==> src/rtl/can_pkg.sv <==
// can_pkg
// Shared constants for the CAN bit-stuffing path. The transmit stuffer and
// the receive-side stuff error checker both take their run length from
// STUFF_LEN_DEF so the two directions can never disagree.
//
// Contents:
//   STUFF_LEN_DEF  run of equal bits that forces a stuff bit
//   RECESSIVE      bus level 1
//   DOMINANT       bus level 0
//   stuff_step_e   which action the stuffer takes on the next bit edge
package can_pkg;

  localparam int   STUFF_LEN_DEF = 5;
  localparam logic RECESSIVE     = 1'b1;
  localparam logic DOMINANT      = 1'b0;

  // Action selected for the coming SP edge. Reset is listed so that a
  // debug view can show it, even though reset overrides the decode.
  typedef enum logic [1:0] {
    STEP_IDLE  = 2'd0,
    STEP_SEND  = 2'd1,
    STEP_STUFF = 2'd2,
    STEP_RESET = 2'd3
  } stuff_step_e;

endpackage : can_pkg

==> src/rtl/can_bit_stuffer_if.sv <==
// can_bit_stuffer_if
// Bundle between the frame serializer, the bit stuffer and the bus driver.
//
// Handshake: TX_DATA is transferred on an SP rising edge exactly when
// TX_VALID and TX_READY are both high at that edge. TX_READY depends only
// on stuffer registers, never on TX_VALID. While TX_READY is low the
// serializer must hold TX_DATA/TX_VALID/F_STF unchanged and retry.
//
// Signals:
//   TX_DATA    serializer -> stuffer  next unstuffed bit (0 = dominant)
//   TX_VALID   serializer -> stuffer  TX_DATA holds a bit
//   F_STF      serializer -> stuffer  bit being accepted lies in the stuffing region
//   TX_READY   stuffer -> serializer  bit accepted on this edge
//   TX         stuffer -> bus         stuffed bit stream (registered)
//   STUFF_BIT  stuffer -> bus         TX currently carries an inserted stuff bit
//   dbg_step   stuffer -> observers   action decoded for the coming edge
interface can_bit_stuffer_if;
  import can_pkg::*;

  logic        TX_DATA;
  logic        TX_VALID;
  logic        F_STF;
  logic        TX_READY;
  logic        TX;
  logic        STUFF_BIT;
  stuff_step_e dbg_step;

  // Serializer side.
  modport master (
    output TX_DATA, TX_VALID, F_STF,
    input  TX_READY, TX, STUFF_BIT, dbg_step
  );

  // Stuffer side.
  modport slave (
    input  TX_DATA, TX_VALID, F_STF,
    output TX_READY, TX, STUFF_BIT, dbg_step
  );

endinterface : can_bit_stuffer_if

==> src/rtl/can_bit_stuffer.sv <==
// can_bit_stuffer
// Transmit-side CAN bit stuffer. Takes the unstuffed serializer stream and
// drives the bus TX line; after STUFF_LEN consecutive equal bits inside the
// stuffing region it inserts one complementary stuff bit.
//
// Parameters:
//   STUFF_LEN  run length that forces a stuff bit
//   CNT_W      width of the run counter, must hold STUFF_LEN
//
// Ports:
//   SP     bit-rate clock, one rising edge per CAN bit time
//   reset  synchronous active-high reset
//   bus    can_bit_stuffer_if.slave (data handshake, TX outputs, debug step)
module can_bit_stuffer
  import can_pkg::*;
#(
  parameter int STUFF_LEN = STUFF_LEN_DEF,
  parameter int CNT_W     = 3
) (
  input  logic                SP,
  input  logic                reset,
  can_bit_stuffer_if.slave    bus
);

  // Length and value of the current run of equal bits already on TX.
  logic [CNT_W-1:0] r_cnt;
  logic             r_last;
  logic             r_tx;
  logic             r_stuff_bit;

  logic             w_stuff_pending;
  logic [CNT_W-1:0] w_cnt_send;
  stuff_step_e      w_step;

  assign w_stuff_pending = (r_cnt == CNT_W'(STUFF_LEN));

  // Inside the region a repeated bit extends the run, a changed bit starts a
  // new run of one. Outside the region the run is forgotten entirely.
  assign w_cnt_send = !bus.F_STF            ? '0 :
                      (bus.TX_DATA == r_last) ? r_cnt + 1'b1 :
                                              CNT_W'(1);

  // A pending stuff bit wins over everything but reset, regardless of
  // TX_VALID or F_STF; this is what emits a stuff bit after the last CRC bit.
  always_comb begin
    w_step = STEP_IDLE;
    if (reset) begin
      w_step = STEP_RESET;
    end else if (w_stuff_pending) begin
      w_step = STEP_STUFF;
    end else if (bus.TX_VALID) begin
      w_step = STEP_SEND;
    end
  end

  always_ff @(posedge SP) begin
    case (w_step)
      STEP_STUFF: begin
        // The stuff bit is itself the first bit of the next run.
        r_tx        <= ~r_last;
        r_stuff_bit <= 1'b1;
        r_last      <= ~r_last;
        r_cnt       <= CNT_W'(1);
      end
      STEP_SEND: begin
        r_tx        <= bus.TX_DATA;
        r_stuff_bit <= 1'b0;
        r_last      <= bus.TX_DATA;
        r_cnt       <= w_cnt_send;
      end
      default: begin
        // Reset and idle both park the line recessive with no run history.
        r_tx        <= RECESSIVE;
        r_stuff_bit <= 1'b0;
        r_last      <= RECESSIVE;
        r_cnt       <= '0;
      end
    endcase
  end

  assign bus.TX_READY  = !w_stuff_pending;
  assign bus.TX        = r_tx;
  assign bus.STUFF_BIT = r_stuff_bit;
  assign bus.dbg_step  = w_step;

endmodule : can_bit_stuffer
==> src/flat_wrapper.sv <==
// flat-port wrapper written by rule: the top's interface ports become plain ports
module can_bit_stuffer_flat import can_pkg::*;
#(
  parameter int STUFF_LEN = STUFF_LEN_DEF,
  parameter int CNT_W     = 3
)
  (SP, reset, bus_TX_DATA, bus_TX_VALID, bus_F_STF, bus_TX_READY, bus_TX, bus_STUFF_BIT, bus_dbg_step);
  can_bit_stuffer_if bus_i ();
  input  logic SP;
  input  logic reset;
  input wire logic [$bits(bus_i.TX_DATA)-1:0] bus_TX_DATA;
  input wire logic [$bits(bus_i.TX_VALID)-1:0] bus_TX_VALID;
  input wire logic [$bits(bus_i.F_STF)-1:0] bus_F_STF;
  output wire logic [$bits(bus_i.TX_READY)-1:0] bus_TX_READY;
  output wire logic [$bits(bus_i.TX)-1:0] bus_TX;
  output wire logic [$bits(bus_i.STUFF_BIT)-1:0] bus_STUFF_BIT;
  output wire logic [$bits(bus_i.dbg_step)-1:0] bus_dbg_step;
  assign bus_i.TX_DATA = bus_TX_DATA;
  assign bus_i.TX_VALID = bus_TX_VALID;
  assign bus_i.F_STF = bus_F_STF;
  assign bus_TX_READY = bus_i.TX_READY;
  assign bus_TX = bus_i.TX;
  assign bus_STUFF_BIT = bus_i.STUFF_BIT;
  assign bus_dbg_step = bus_i.dbg_step;
  can_bit_stuffer #(.STUFF_LEN(STUFF_LEN), .CNT_W(CNT_W)) u_core (.SP(SP), .reset(reset), .bus(bus_i));
endmodule
==> config.mk <==
export PLATFORM = ihp-sg13g2
export DESIGN_NAME = can_bit_stuffer_flat
export DESIGN_NICKNAME = d
export VERILOG_FILES = /design/src/rtl/can_pkg.sv /design/src/rtl/can_bit_stuffer_if.sv /design/src/rtl/can_bit_stuffer.sv /design/src/flat_wrapper.sv
export SDC_FILE = /design/constraint.sdc
export NUM_CORES = 1
export LEC_CHECK = 0
export ABC_CLOCK_PERIOD_IN_PS = 800
export BUFFER_PORTS_ARGS = -buffer_cell sg13g2_buf_2
export CELL_PAD_IN_SITES_DETAIL_PLACEMENT = 1
export CELL_PAD_IN_SITES_GLOBAL_PLACEMENT = 1
export CORE_AREA = 20 20 83 86
export DETAILED_ROUTE_END_ITERATION = 7
export DIE_AREA = 0 0 103 106
export PLACE_DENSITY_LB_ADDON = 0.1
export SYNTH_ARGS = -nofsm -noshare
export SYNTH_HDL_FRONTEND = slang
export SYNTH_SLANG_ARGS = --single-unit
==> constraint.sdc <==
create_clock -name SP -period 0.8 [get_ports SP]
set_input_delay 0.12 -clock SP [delete_from_list [all_inputs] [get_ports SP]]
set_output_delay 0.12 -clock SP [all_outputs]
set_load 0.02 [all_outputs]
==> ihp-sg13g2_excerpts/config.mk <==
# From ihp-sg13g2/config.mk (excerpt)
# The design's config.mk overrides what is set with ?=.
export DONT_USE_CELLS += \
sg13g2_lgcp_1 \
sg13g2_sighold \
sg13g2_slgcp_1 \
sg13g2_dfrbp_2
export IO_PLACER_V ?= Metal2
export IO_PLACER_H ?= Metal3
export CORE_MARGIN ?= 17.5
export PLACE_DENSITY ?= 0.65
export MIN_ROUTING_LAYER    ?= Metal2
export MAX_ROUTING_LAYER    ?= Metal5
==> ihp-sg13g2_excerpts/tech.lef <==
# From ihp-sg13g2/lef/sg13g2_tech.lef (excerpt)
LAYER Metal2
  TYPE ROUTING ;
  DIRECTION VERTICAL ;
  PITCH 0.48 ;
  WIDTH 0.20 ;
END Metal2
LAYER Metal3
  TYPE ROUTING ;
  DIRECTION HORIZONTAL ;
  PITCH 0.42 ;
  WIDTH 0.20 ;
END Metal3
LAYER Metal4
  TYPE ROUTING ;
  DIRECTION VERTICAL ;
  PITCH 0.48 ;
  WIDTH 0.20 ;
END Metal4
LAYER Metal5
  TYPE ROUTING ;
  DIRECTION HORIZONTAL ;
  PITCH 0.42 ;
  WIDTH 0.20 ;
END Metal5
# From ihp-sg13g2/lef/sg13g2_stdcell.lef (excerpt)
SITE CoreSite
  CLASS CORE ;
  SIZE 0.48 BY 3.78 ;
END CoreSite
==> ihp-sg13g2_excerpts/setRC.tcl <==
# From ihp-sg13g2/setRC.tcl (excerpt)
# kohm/um and pF/um, for estimates until the routed wires are extracted.
set_layer_rc -layer Metal2 -resistance 2.53519E-03 -capacitance 1.69121E-04
set_layer_rc -layer Metal3 -resistance 1.54329E-03 -capacitance 1.82832E-04
set_layer_rc -layer Metal4 -resistance 6.31424E-04 -capacitance 1.66454E-04
set_layer_rc -layer Metal5 -resistance 6.84051E-04 -capacitance 8.57431E-05
set_wire_rc -signal -resistance 2.07259E-03 -capacitance 1.73072E-04
set_wire_rc -clock -resistance 2.48603E-03 -capacitance 1.44812E-04
==> ihp-sg13g2_excerpts/cells.lib <==
/* Parts of the Liberty data used for synthesis and timing (excerpt, values as in the source).
   Cells: for some kinds of gate, the type with the most total area after synthesis of the first
   run. It also covers part of the worst setup path after synthesis of the first run. Delay tables
   are given for some arcs of that path, cut to the rows and columns near its slews and loads. Where
   several tables fit an arc's edges, the slowest sets its delay; tables that set no delay on this
   path are left out. Other cells, attributes and tables are omitted. */
/* ihp-sg13g2/lib/sg13g2_stdcell_typ_1p20V_25C.lib */
library (sg13g2_stdcell_typ_1p20V_25C) {
  delay_model : table_lookup;
  capacitive_load_unit (1,pf);
  leakage_power_unit : "1pW";
  time_unit : "1ns";
  voltage_unit : "1V";
  nom_temperature : 25;
  nom_voltage : 1.2;
  operating_conditions (sg13g2_stdcell_typ_1p20V_25C) {
    process : 1;
    temperature : 25;
    voltage : 1.2;
  }
  lu_table_template (TIMING_DELAY_7x7ds1) {
    variable_1 : input_net_transition;
    variable_2 : total_output_net_capacitance;
  }
  cell (sg13g2_a21oi_1) {
    area : 9.072;
    cell_leakage_power : 114.477;
    pin (Y) {
      direction : "output";
      function : "!((A1*A2)+B1)";
      max_capacitance : 0.3;
    }
    pin (A1) {
      direction : "input";
      capacitance : 0.00301392;
    }
    pin (A2) {
      direction : "input";
      capacitance : 0.00304949;
    }
    pin (B1) {
      direction : "input";
      capacitance : 0.00287829;
    }
  }
  cell (sg13g2_dfrbpq_1) {
    area : 48.9888;
    cell_leakage_power : 510.516;
    pin (Q) {
      direction : "output";
      function : "IQ";
      max_capacitance : 0.3;
      timing () {
        related_pin : "CLK";
        timing_sense : non_unate;
        timing_type : rising_edge;
        cell_rise (TIMING_DELAY_7x7ds1) {
          index_1 ("0.0186, 0.0966");
          index_2 ("0.001, 0.0234, 0.039");
          values ( \
            "0.156312, 0.221556, 0.264872", \
            "0.193883, 0.259702, 0.303134" \
          );
        }
      }
    }
    pin (CLK) {
      direction : "input";
      capacitance : 0.00276968;
    }
    pin (D) {
      direction : "input";
      capacitance : 0.00141962;
    }
    pin (RESET_B) {
      direction : "input";
      capacitance : 0.00508666;
    }
    ff (IQ,IQN) {
      clear : "RESET_B'";
      clocked_on : "CLK";
      next_state : "D";
    }
  }
  cell (sg13g2_mux2_1) {
    area : 18.144;
    pin (X) {
      direction : "output";
      function : "(!S*A0)+(S*A1)";
      max_capacitance : 0.3;
      timing () {
        related_pin : "S";
        timing_sense : negative_unate;
        timing_type : combinational;
        when : "(A0 * !A1)";
        cell_rise (TIMING_DELAY_7x7ds1) {
          index_1 ("0.174, 0.3294, 0.6408");
          index_2 ("0.001, 0.0234, 0.039");
          values ( \
            "0.169573, 0.238893, 0.282511", \
            "0.198968, 0.268352, 0.312032", \
            "0.239616, 0.309238, 0.352924" \
          );
        }
      }
    }
    pin (A0) {
      direction : "input";
      capacitance : 0.00278055;
    }
    pin (A1) {
      direction : "input";
      capacitance : 0.00288461;
    }
    pin (S) {
      direction : "input";
      capacitance : 0.00505031;
    }
  }
  cell (sg13g2_nand2b_1) {
    area : 9.072;
    pin (Y) {
      direction : "output";
      function : "!(!A_N*B)";
      max_capacitance : 0.3;
      timing () {
        related_pin : "B";
        timing_sense : negative_unate;
        timing_type : combinational;
        cell_fall (TIMING_DELAY_7x7ds1) {
          index_1 ("0.0186, 0.0966");
          index_2 ("0.001, 0.0234");
          values ( \
            "0.0378554, 0.132506", \
            "0.0611691, 0.167966" \
          );
        }
      }
    }
    pin (A_N) {
      direction : "input";
      capacitance : 0.00224218;
    }
    pin (B) {
      direction : "input";
      capacitance : 0.00302537;
    }
  }
  cell (sg13g2_nand3b_1) {
    area : 12.7008;
    cell_leakage_power : 134.524;
    pin (Y) {
      direction : "output";
      function : "!(!A_N*B*C)";
      max_capacitance : 0.3;
      timing () {
        related_pin : "B";
        timing_sense : negative_unate;
        timing_type : combinational;
        cell_fall (TIMING_DELAY_7x7ds1) {
          index_1 ("0.0186, 0.0966");
          index_2 ("0.0234, 0.039, 0.0648");
          values ( \
            "0.19242, 0.285745, 0.439816", \
            "0.225939, 0.319727, 0.47418" \
          );
        }
      }
    }
    pin (A_N) {
      direction : "input";
      capacitance : 0.00222256;
    }
    pin (B) {
      direction : "input";
      capacitance : 0.00297309;
    }
    pin (C) {
      direction : "input";
      capacitance : 0.00298984;
    }
  }
}
[The excerpt's cells in the synthesized netlist of the first run]
Cells by type
  dfrbpq_1: number 5, total area 244.9 um^2
  nand3b_1: number 3, total area 38.1 um^2
  nand2b_1: number 4, total area 36.3 um^2
  a21oi_1: number 3, total area 27.2 um^2
  mux2_1: number 1, total area 18.1 um^2
  other types (6): number 9, total area 83.5 um^2
  all cells: number 25, total area 448.2 um^2

[Slew, load and delay along the worst setup path after synthesis of the first run]
No wires, ideal clock.
Launch
  path kind: register to register
  launch clock arrival: 0.0000 ns
Arc by arc
  dfrbpq_1: arc CLK to Q, edges rise to rise, slew at the input 0.0000 ns, output load 0.0174 pF, arc delay 0.1950 ns
  nand3b_1: arc B to Y, edges rise to fall, slew at the input 0.0801 ns, output load 0.0335 pF, arc delay 0.2796 ns
  mux2_1: arc S to X, edges fall to rise, slew at the input 0.2951 ns, output load 0.0031 pF, arc delay 0.1991 ns
  nand2b_1: arc B to Y, edges rise to fall, slew at the input 0.0343 ns, output load 0.0014 pF, arc delay 0.0444 ns
End of the path
  arrival: 0.7182 ns
  data required time: 0.6802 ns
  setup slack: -0.0380 ns

==> metrics, run 1 <==
TritonCTS clock tree=done; RSZ-0062 raised after global routing=yes; RePlAce Congestion=0.564; diode count=0; I/O Pins=10; ys flop type=dfrbpq_1; first-pass GRT wire length=1540 um; max-fanout violation count=0; CP max FO=4; Yosys cell types=11; share of cells above drive strength 1=0.333; initial antenna violation count=0; 1st-iter DRT viols=6; Synth top area share=0.547; number of clock buffers inserted by TritonCTS=3; Die W=103 um; average cell area after synthesis=17.9 um^2; synthesis-to-finish area growth=47.8%; CP Class=flip-flop to output pin; # DRC=0; cell area after layout=662 um^2; Leak=0.191 uW; sequential element share of the synthesized area=0.547; required time worst endpoint=680 ps; Clock Skew=0.927 ps; CP startpoint kind=flip-flop; Post-Syn Area=448 um^2; failing checks=negative setup slack; DR vias/cell=4.50; biggest area consumer among synthesized cells=dfrbpq_1; pin count of the biggest net entering global routing=6; gr ovfl total=0; latest clock arrival within the worst-skew pair=140 ps; placed cells=40; vias in the first global route=260; Power per Cell Area=800 nW/um^2; Slew Limit Fails=0; DIE AREA=10900 um^2; Initial Util=0.119; tap cell count=0; final cell count without fillers=48; Setup violations, final=2; nets=54; Pwr Total=530 uW; WHS=143 ps; routed wire length=981 um; Slew HR=0.961; htree depth=1; top-count cell post-synth=dfrbpq_1; TritonRoute pass-1 iters=2; average wire per standard cell=20.4 um; Synth Register Bits=5; number of core rows=16; FILL cells=296; HP Class=input pin to flip-flop; CTS Buffer Depth=2; setup_tns=-66.4 ps; minimum clock period=845 ps; core area=3770 um^2; Max VDD drop=1.03 mV; Worst Slack Setup Final=-44.9 ps; Clock Root Buffer=buf_2; CTS sink count=5; top cells by count, synth=dfrbpq_1, nand2b_1, a21oi_1, nand3b_1, nor2_1; Max Clk Rate=1180 MHz; final hold vios=0; Reg clk slew, reported paths=40 ps; DR vias=216; I/O Buffers=9; Worst-Margin Slew=98.9 ps; Synth Instances=25; largest cells by area after synthesis=dfrbpq_1, nand3b_1, nand2b_1; Final Cycle Share=1.06; die height=106 um; yosys warns=1; post-route ant nets=0; dpl cell area=582 um^2; total track usage=0.0150; status=finished, violations left; Worst Path Arrival=720 ps; CP Capture Type=output pin; total of max-cap violations=0
==> layer usage <==
layer   vias to the layer above  track usage  wire length, um
Metal1                      128            -                -
Metal2                       88       0.0280              424
Metal3                        0       0.0313              556
Metal4                        0            0                0
Metal5                        -            0                0
==> final cells by class <==
class                           count  area (um^2)  share of cell area
Clock inverter                      1         5.44             0.00822
Timing Repair Buffer               15          147               0.222
Multi-Input combinational cell     19          196               0.296
Tie cell                            5         36.3              0.0548
Sequential cell                     5          250               0.378
Clock buffer                        3         27.2              0.0411
==> registers in the layout, indices dropped and copies added, names as in the netlist <==
name and cells:
u_core.r_last 1, u_core.bus.STUFF_BIT 1, u_core.r_cnt 3
==> power by group <==
| group | total, uW | switching [uW] | internal [uW] |
|---|---|---|---|
| Clock | 149 | 70.9 | 77.5 |
| Combinational | 41.8 | 19.4 | 22.4 |
| Sequential | 340 | 1.62 | 338 |
==> critical path: stages, from the launching register on <==
cell	delay, ps
dfrbpq_2	180
nand3b_1	100
buf_4	90
a21o_1	120
buf_8	80
==> cell usage in the layout (no fill, tap or decap), types with 2 or more instances in the layout <==
cell and n:
buf_2 11, nand2b_1 4, nor2_1 3, buf_1 5, nor2b_1 2, nand3b_1 3
tiehi 5, a21oi_1 3, dfrbpq_2 3, dfrbpq_1 2
==> final timing paths <==
| path | endpoint | from | cells after the start | slack (ps) |
|---|---|---|---|---|
| setup / recovery | bus_dbg_step[0] | u_core.r_cnt[1]$_SDFF_PN0_ | 4 | -40 |
| hold / removal | u_core.bus.STUFF_BIT$_DFF_P_ | reset | 2 | 140 |
| setup reg to reg | u_core.r_last$_SDFF_PN1_ | u_core.r_cnt[1]$_SDFF_PN0_ | 5 | 50 |
| hold reg to reg | u_core.r_last$_SDFF_PN1_ | u_core.r_last$_SDFF_PN1_ | 2 | 390 |
==> timing repair <==
item                                    CTS  global route
endpoints found under the setup margin    2             4
endpoints found under the hold margin     0             0
pin swaps                                 0             0
hold buffers                              0             0
gates cloned                              0             0
setup buffers                             4             0
resized for setup                         3             0
==> cells by family (layout without fill, tap and decap cells) <==
group	after synthesis	after routing	synth area share
muxes	1	1	0.0405
AOI/OAI and AO/OA	4	4	0.0891
DFF	5	5	0.547
and+or+nand+nor	13	13	0.275
other	1	5	0.0162
buffers and inverters	0	19	0
xor gates and xnor gates	1	1	0.0324
==> per-stage QoR <==
step,setup WS (ps),util
2_1_floorplan,-16.4,-
3_3_place_gp,83.3,0.154
3_5_place_dp,81.2,0.154
4_1_cts,-62.9,0.175
5_1_grt,-98.3,0.175
6_report,-44.9,0.175
(Power assumes the default switching activity.)
==> run 2: changes to the inputs <==
--- a/constraint.sdc
+++ b/constraint.sdc
@@ -3,2 +3,2 @@
 set_output_delay 0.12 -clock SP [all_outputs]
-set_load 0.02 [all_outputs]
+set_load 0.005 [all_outputs]
==> run 2 against run 1 <==
  * The flow still finishes with violations (negative setup slack)
  * Non-clock buffer count grew 1
  * Via count grew 5.1%
  * Critical endpoint unchanged
  * Highest routed layer unchanged
  * Routed wire length grew 6.6%
  * Register-to-register slack worse by 20 ps
  * Clock-buffer cell count unchanged
  * Sequential cell count did not move
  * Combinational power shrank 17%
  * Largest cell class unchanged
  * Hold slack lost 3.4 ps
  * Final cell count up 2.1%
  * First-iteration DRC count up 120%
  * Global-route usage barely moved
==> metrics, run 2 (synthesis results as in run 1) <==
Worst-Margin Slew=106 ps; worst hold endpoint=u_core.bus.STUFF_BIT$_DFF_P_; diode count=0; Reg clk slew, reported paths=40 ps; vias in the first global route=263; required time worst endpoint=680 ps; minimum clock period=827 ps; crit-path max cell delay=180 ps; # DRC=0; DR vias=227; Slew HR=0.958; CP Capture Type=output pin; tap cell count=0; RePlAce Congestion=0.532; routed wire length=1050 um; post-route ant nets=0; Initial Util=0.119; commonest non-fill, non-tap cell in the layout=buf_2; initial antenna violation count=0; cell area after layout=655 um^2; total of max-cap violations=0; Worst R2R Path Depth=5; setup_tns=-50.6 ps; Worst Path Arrival=710 ps; CTS sink count=5; Setup violations, final=2; number of clock buffers inserted by TritonCTS=3; gr ovfl total=0; share of cells above drive strength 1=0.367; I/O Buffers=9; nets=55; Clock Skew=4.07 ps; pin count of the biggest net entering global routing=6; Crit-path slowest cell=dfrbpq_2; Clock Root Buffer=buf_2; hold depth=2; Largest register FFs=3; htree depth=1; Reg with most FFs=u_core.r_cnt; start of the worst register-to-register path=u_core.r_cnt[1]$_SDFF_PN0_; Power per Cell Area=791 nW/um^2; Die W=103 um; core area=3770 um^2; first-pass GRT wire length=1550 um; latest clock arrival within the worst-skew pair=140 ps; TritonCTS clock tree=done; average wire per standard cell=21.3 um; die height=106 um; crit-path most repeated cell=buf_2; Max VDD drop=1.52 mV; total track usage=0.0146; worst r2r dst=u_core.r_last$_SDFF_PN1_; DR vias/cell=4.63; Pwr Total=518 uW; DIE AREA=10900 um^2; synthesis-to-finish area growth=46.2%; Final Cycle Share=1.03; max-fanout violation count=0; Slew Limit Fails=0; HP Start=reset; reg2reg setup slack=30 ps; TritonRoute pass-1 iters=2; Worst Slack Setup Final=-27.1 ps; I/O Pins=10; RSZ-0062 raised after global routing=yes; Max Clk Rate=1210 MHz; CP Class=flip-flop to output pin; DP Wirelength=805 um; HP Class=input pin to flip-flop; crit path cell chain=nand3b_1 > buf_2 > a21o_1 > buf_2; CP max FO=3; Leak=0.191 uW; final hold vios=0; # hold bufs at CTS=0; status=finished, violations left; dpl cell area=575 um^2; 1st-iter DRT viols=13; dpl ws=68.1 ps; number of core rows=16; failing checks=negative setup slack; CP startpoint kind=flip-flop; CTS Buffer Depth=2; most frequent cells in the layout=buf_2, buf_1, tiehi, nand2b_1
run 2: how the worst max path moves through the flow:
stage	slack (ps)	start	depth (start not counted)	end
after floorplan	80	u_core.r_cnt[0]$_SDFF_PN0_	3	u_core.r_last$_SDFF_PN1_
after global placement	60	u_core.r_cnt[1]$_SDFF_PN0_	4	bus_dbg_step[0]
after detailed placement	70	u_core.r_cnt[1]$_SDFF_PN0_	4	u_core.r_cnt[0]$_SDFF_PN0_
after CTS	-40	u_core.r_cnt[1]$_SDFF_PN0_	5	bus_dbg_step[1]
after global routing	-80	u_core.r_cnt[1]$_SDFF_PN0_	5	bus_dbg_step[1]
final	-30	u_core.r_cnt[1]$_SDFF_PN0_	4	bus_dbg_step[0]
run 2: metrics by stage:
stage,std cells,hold slack [ps],utilization
2_1_floorplan,29,183,-
3_3_place_gp,40,292,0.152
3_5_place_dp,40,300,0.152
4_1_cts,48,147,0.170
5_1_grt,49,140,0.174
6_report,49,139,0.174
run 2: routing by layer:
layer	part of all wire	wire length, um	global-route usage
Metal2	0.46	477	0.0294
Metal3	0.54	568	0.0290
Metal4	0	0	0
Metal5	0	0	0
run 2: report_power, final:
part	total (uW)	internal [uW]	switching, uW
Sequential	340	338	1.70
Clock	143	77.3	65.8
Combinational	34.9	19.0	15.9
run 2: what timing repair did:
item                                    CTS  global route
cloned                                    0             0
gates resized for setup                   3             2
setup buffers                             4             1
endpoints found under the setup margin    2             5
pin swaps                                 1             0
run 2: area by class of cell:
cell class,instances,area (um^2)
timing repair buffer,16,136
tie,5,36.3
clock inverter,1,5.44
multi-input combinational,19,200
fill,297,3120
sequential,5,250
clock buffer,3,27.2
run 2: critical path: cells and delay by family, from the launching register on:
family                 cells  cell delay [ps]
AOI/OAI and AO/OA          1              110
buffers and inverters      2              180
DFF                        1              180
and+or+nand+nor            1              100
==> run 3: changes to the inputs <==
ABC_CLOCK_PERIOD_IN_PS = 900   (was 800)
CTS_BUF_LIST = sg13g2_buf_4 sg13g2_buf_8 sg13g2_buf_16   (was not set)
clock period = 0.9 ns   (was 0.8 ns; I/O delays follow)
==> run 3 against run 2 <==
  * The flow now finishes without violations
  * First-iteration DRC count down 54%
  * Final cell count decreased by 2.0%
  * Largest cell class unchanged
  * Hold slack hardly changed
  * Sequential cell count did not move
  * Critical path type unchanged
  * Non-clock buffer count fell by 1
  * Combinational power is 13% lower
  * Core utilization barely moved
  * Clock power grew 35%
  * Die area did not move
  * Worst setup slack better by 48 ps
==> metrics, run 3 (synthesis results as in run 1) <==
TritonRoute pass-1 iters=2; CP max FO=3; dpl ws=68.7 ps; synthesis-to-finish area growth=46.6%; I/O Pins=10; Largest register FFs=3; I/O Buffers=9; Max Clk Rate=1140 MHz; commonest non-fill, non-tap cell in the layout=buf_2; Worst-Margin Slew=140 ps; Worst Path Arrival=740 ps; nets=54; Clock Skew=2.84 ps; total of max-cap violations=0; CP startpoint kind=flip-flop; TritonCTS clock tree=done; 1st-iter DRT viols=6; share of cells above drive strength 1=0.313; Slew HR=0.944; post-route ant nets=0; Pwr Total=525 uW; HP Class=input pin to flip-flop; Reg clk slew, reported paths=30 ps; CP Class=flip-flop to output pin; number of core rows=16; CTS sink count=5; DR vias=230; RePlAce Congestion=0.544; Final Cycle Share=0.976; Worst Slack Setup Final=21.2 ps; Power per Cell Area=800 nW/um^2; routed wire length=1020 um; RSZ-0062 raised after global routing=yes; latest clock arrival within the worst-skew pair=160 ps; Reg with most FFs=u_core.r_cnt; Clock Root Buffer=buf_4; Critical Path Source=u_core.r_cnt[1]$_SDFF_PN0_; number of clock buffers inserted by TritonCTS=3; max-fanout violation count=0; Slew Limit Fails=0; Initial Util=0.119; most frequent cells in the layout=buf_2, buf_1, tiehi, nand2b_1; Max VDD drop=3.01 mV; required time worst endpoint=760 ps; die height=106 um; total track usage=0.0154; Leak=0.191 uW; HP Start=reset; Die W=103 um; CTS Buffer Depth=2; gr ovfl total=0; first-pass GRT wire length=1600 um; pin count of the biggest net entering global routing=6; DR vias/cell=4.79; final hold vios=0; diode count=0; final core occ=0.174; tap cell count=0; # DRC=0; start of the worst register-to-register path=u_core.r_cnt[1]$_SDFF_PN0_; core area=3770 um^2; Setup violations, final=0; status=completed; htree depth=1; DIE AREA=10900 um^2; average wire per standard cell=21.3 um; minimum clock period=879 ps; vias in the first global route=272; CP Capture Type=output pin; initial antenna violation count=0; setup_tns=0 ps
-- run 3: changes by cell type in the layout (fill, tap and decap cells not counted) --
cell / before / now
nor2_1: 2 / 3
buf_4: 0 / 3
dfrbpq_1: 2 / 3
nor2_2: 1 / 0
buf_2: 14 / 10
dfrbpq_2: 3 / 2
-- run 3: power breakdown --
group | internal, uW | switching, uW | total (uW)
registers | 301 | 1.55 | 302
logic | 16.8 | 13.7 | 30.5
clock network | 125 | 67.7 | 193
total | 442 | 83.0 | 525
-- run 3: metrics by stage --
stage	hold slack [ps]	std cells	cell area (um^2)
floorplan	198	29	477
global placement	304	39	566
detailed placement	304	39	566
CTS	135	48	657
global route	145	48	657
finish	139	48	657
-- run 3: metal layers --
| layer | routed length, um | global-route usage |
|---|---|---|
| Metal5 | 0 | 0 |
| Metal4 | 0 | 0 |
| Metal3 | 590 | 0.0316 |
| Metal2 | 430 | 0.0294 |
-- run 3: critical path, cell delays in order (launching register included) --
cell and delay, ps:
dfrbpq_2 180, nand3b_1 160, buf_2 130, nand2b_1 40, buf_2 70
-- run 3: final cells by class --
cell class,count,area [um^2]
flip-flops and latches,5,249
tie cells,5,36.3
multi-input cells,19,196
repair buffers,15,127
fillers,298,3120
clock inverters,1,5.44
clock buffers,3,43.5
-- run 3: repair_timing --
item,in CTS,in global routing
endpoints found under the setup margin,3,4
pin swaps,1,1
hold buffers,0,0
setup buffers,5,0
gates resized for setup,3,0
-- run 3: path summary, 6_finish.rpt --
path              cells after the start                           end  slack [ps]
setup / recovery                      4               bus_dbg_step[1]          20
hold / removal                        2  u_core.bus.STUFF_BIT$_DFF_P_         140
setup reg to reg                      5      u_core.r_last$_SDFF_PN1_          70
hold reg to reg                       3    u_core.r_cnt[2]$_SDFF_PN0_         390
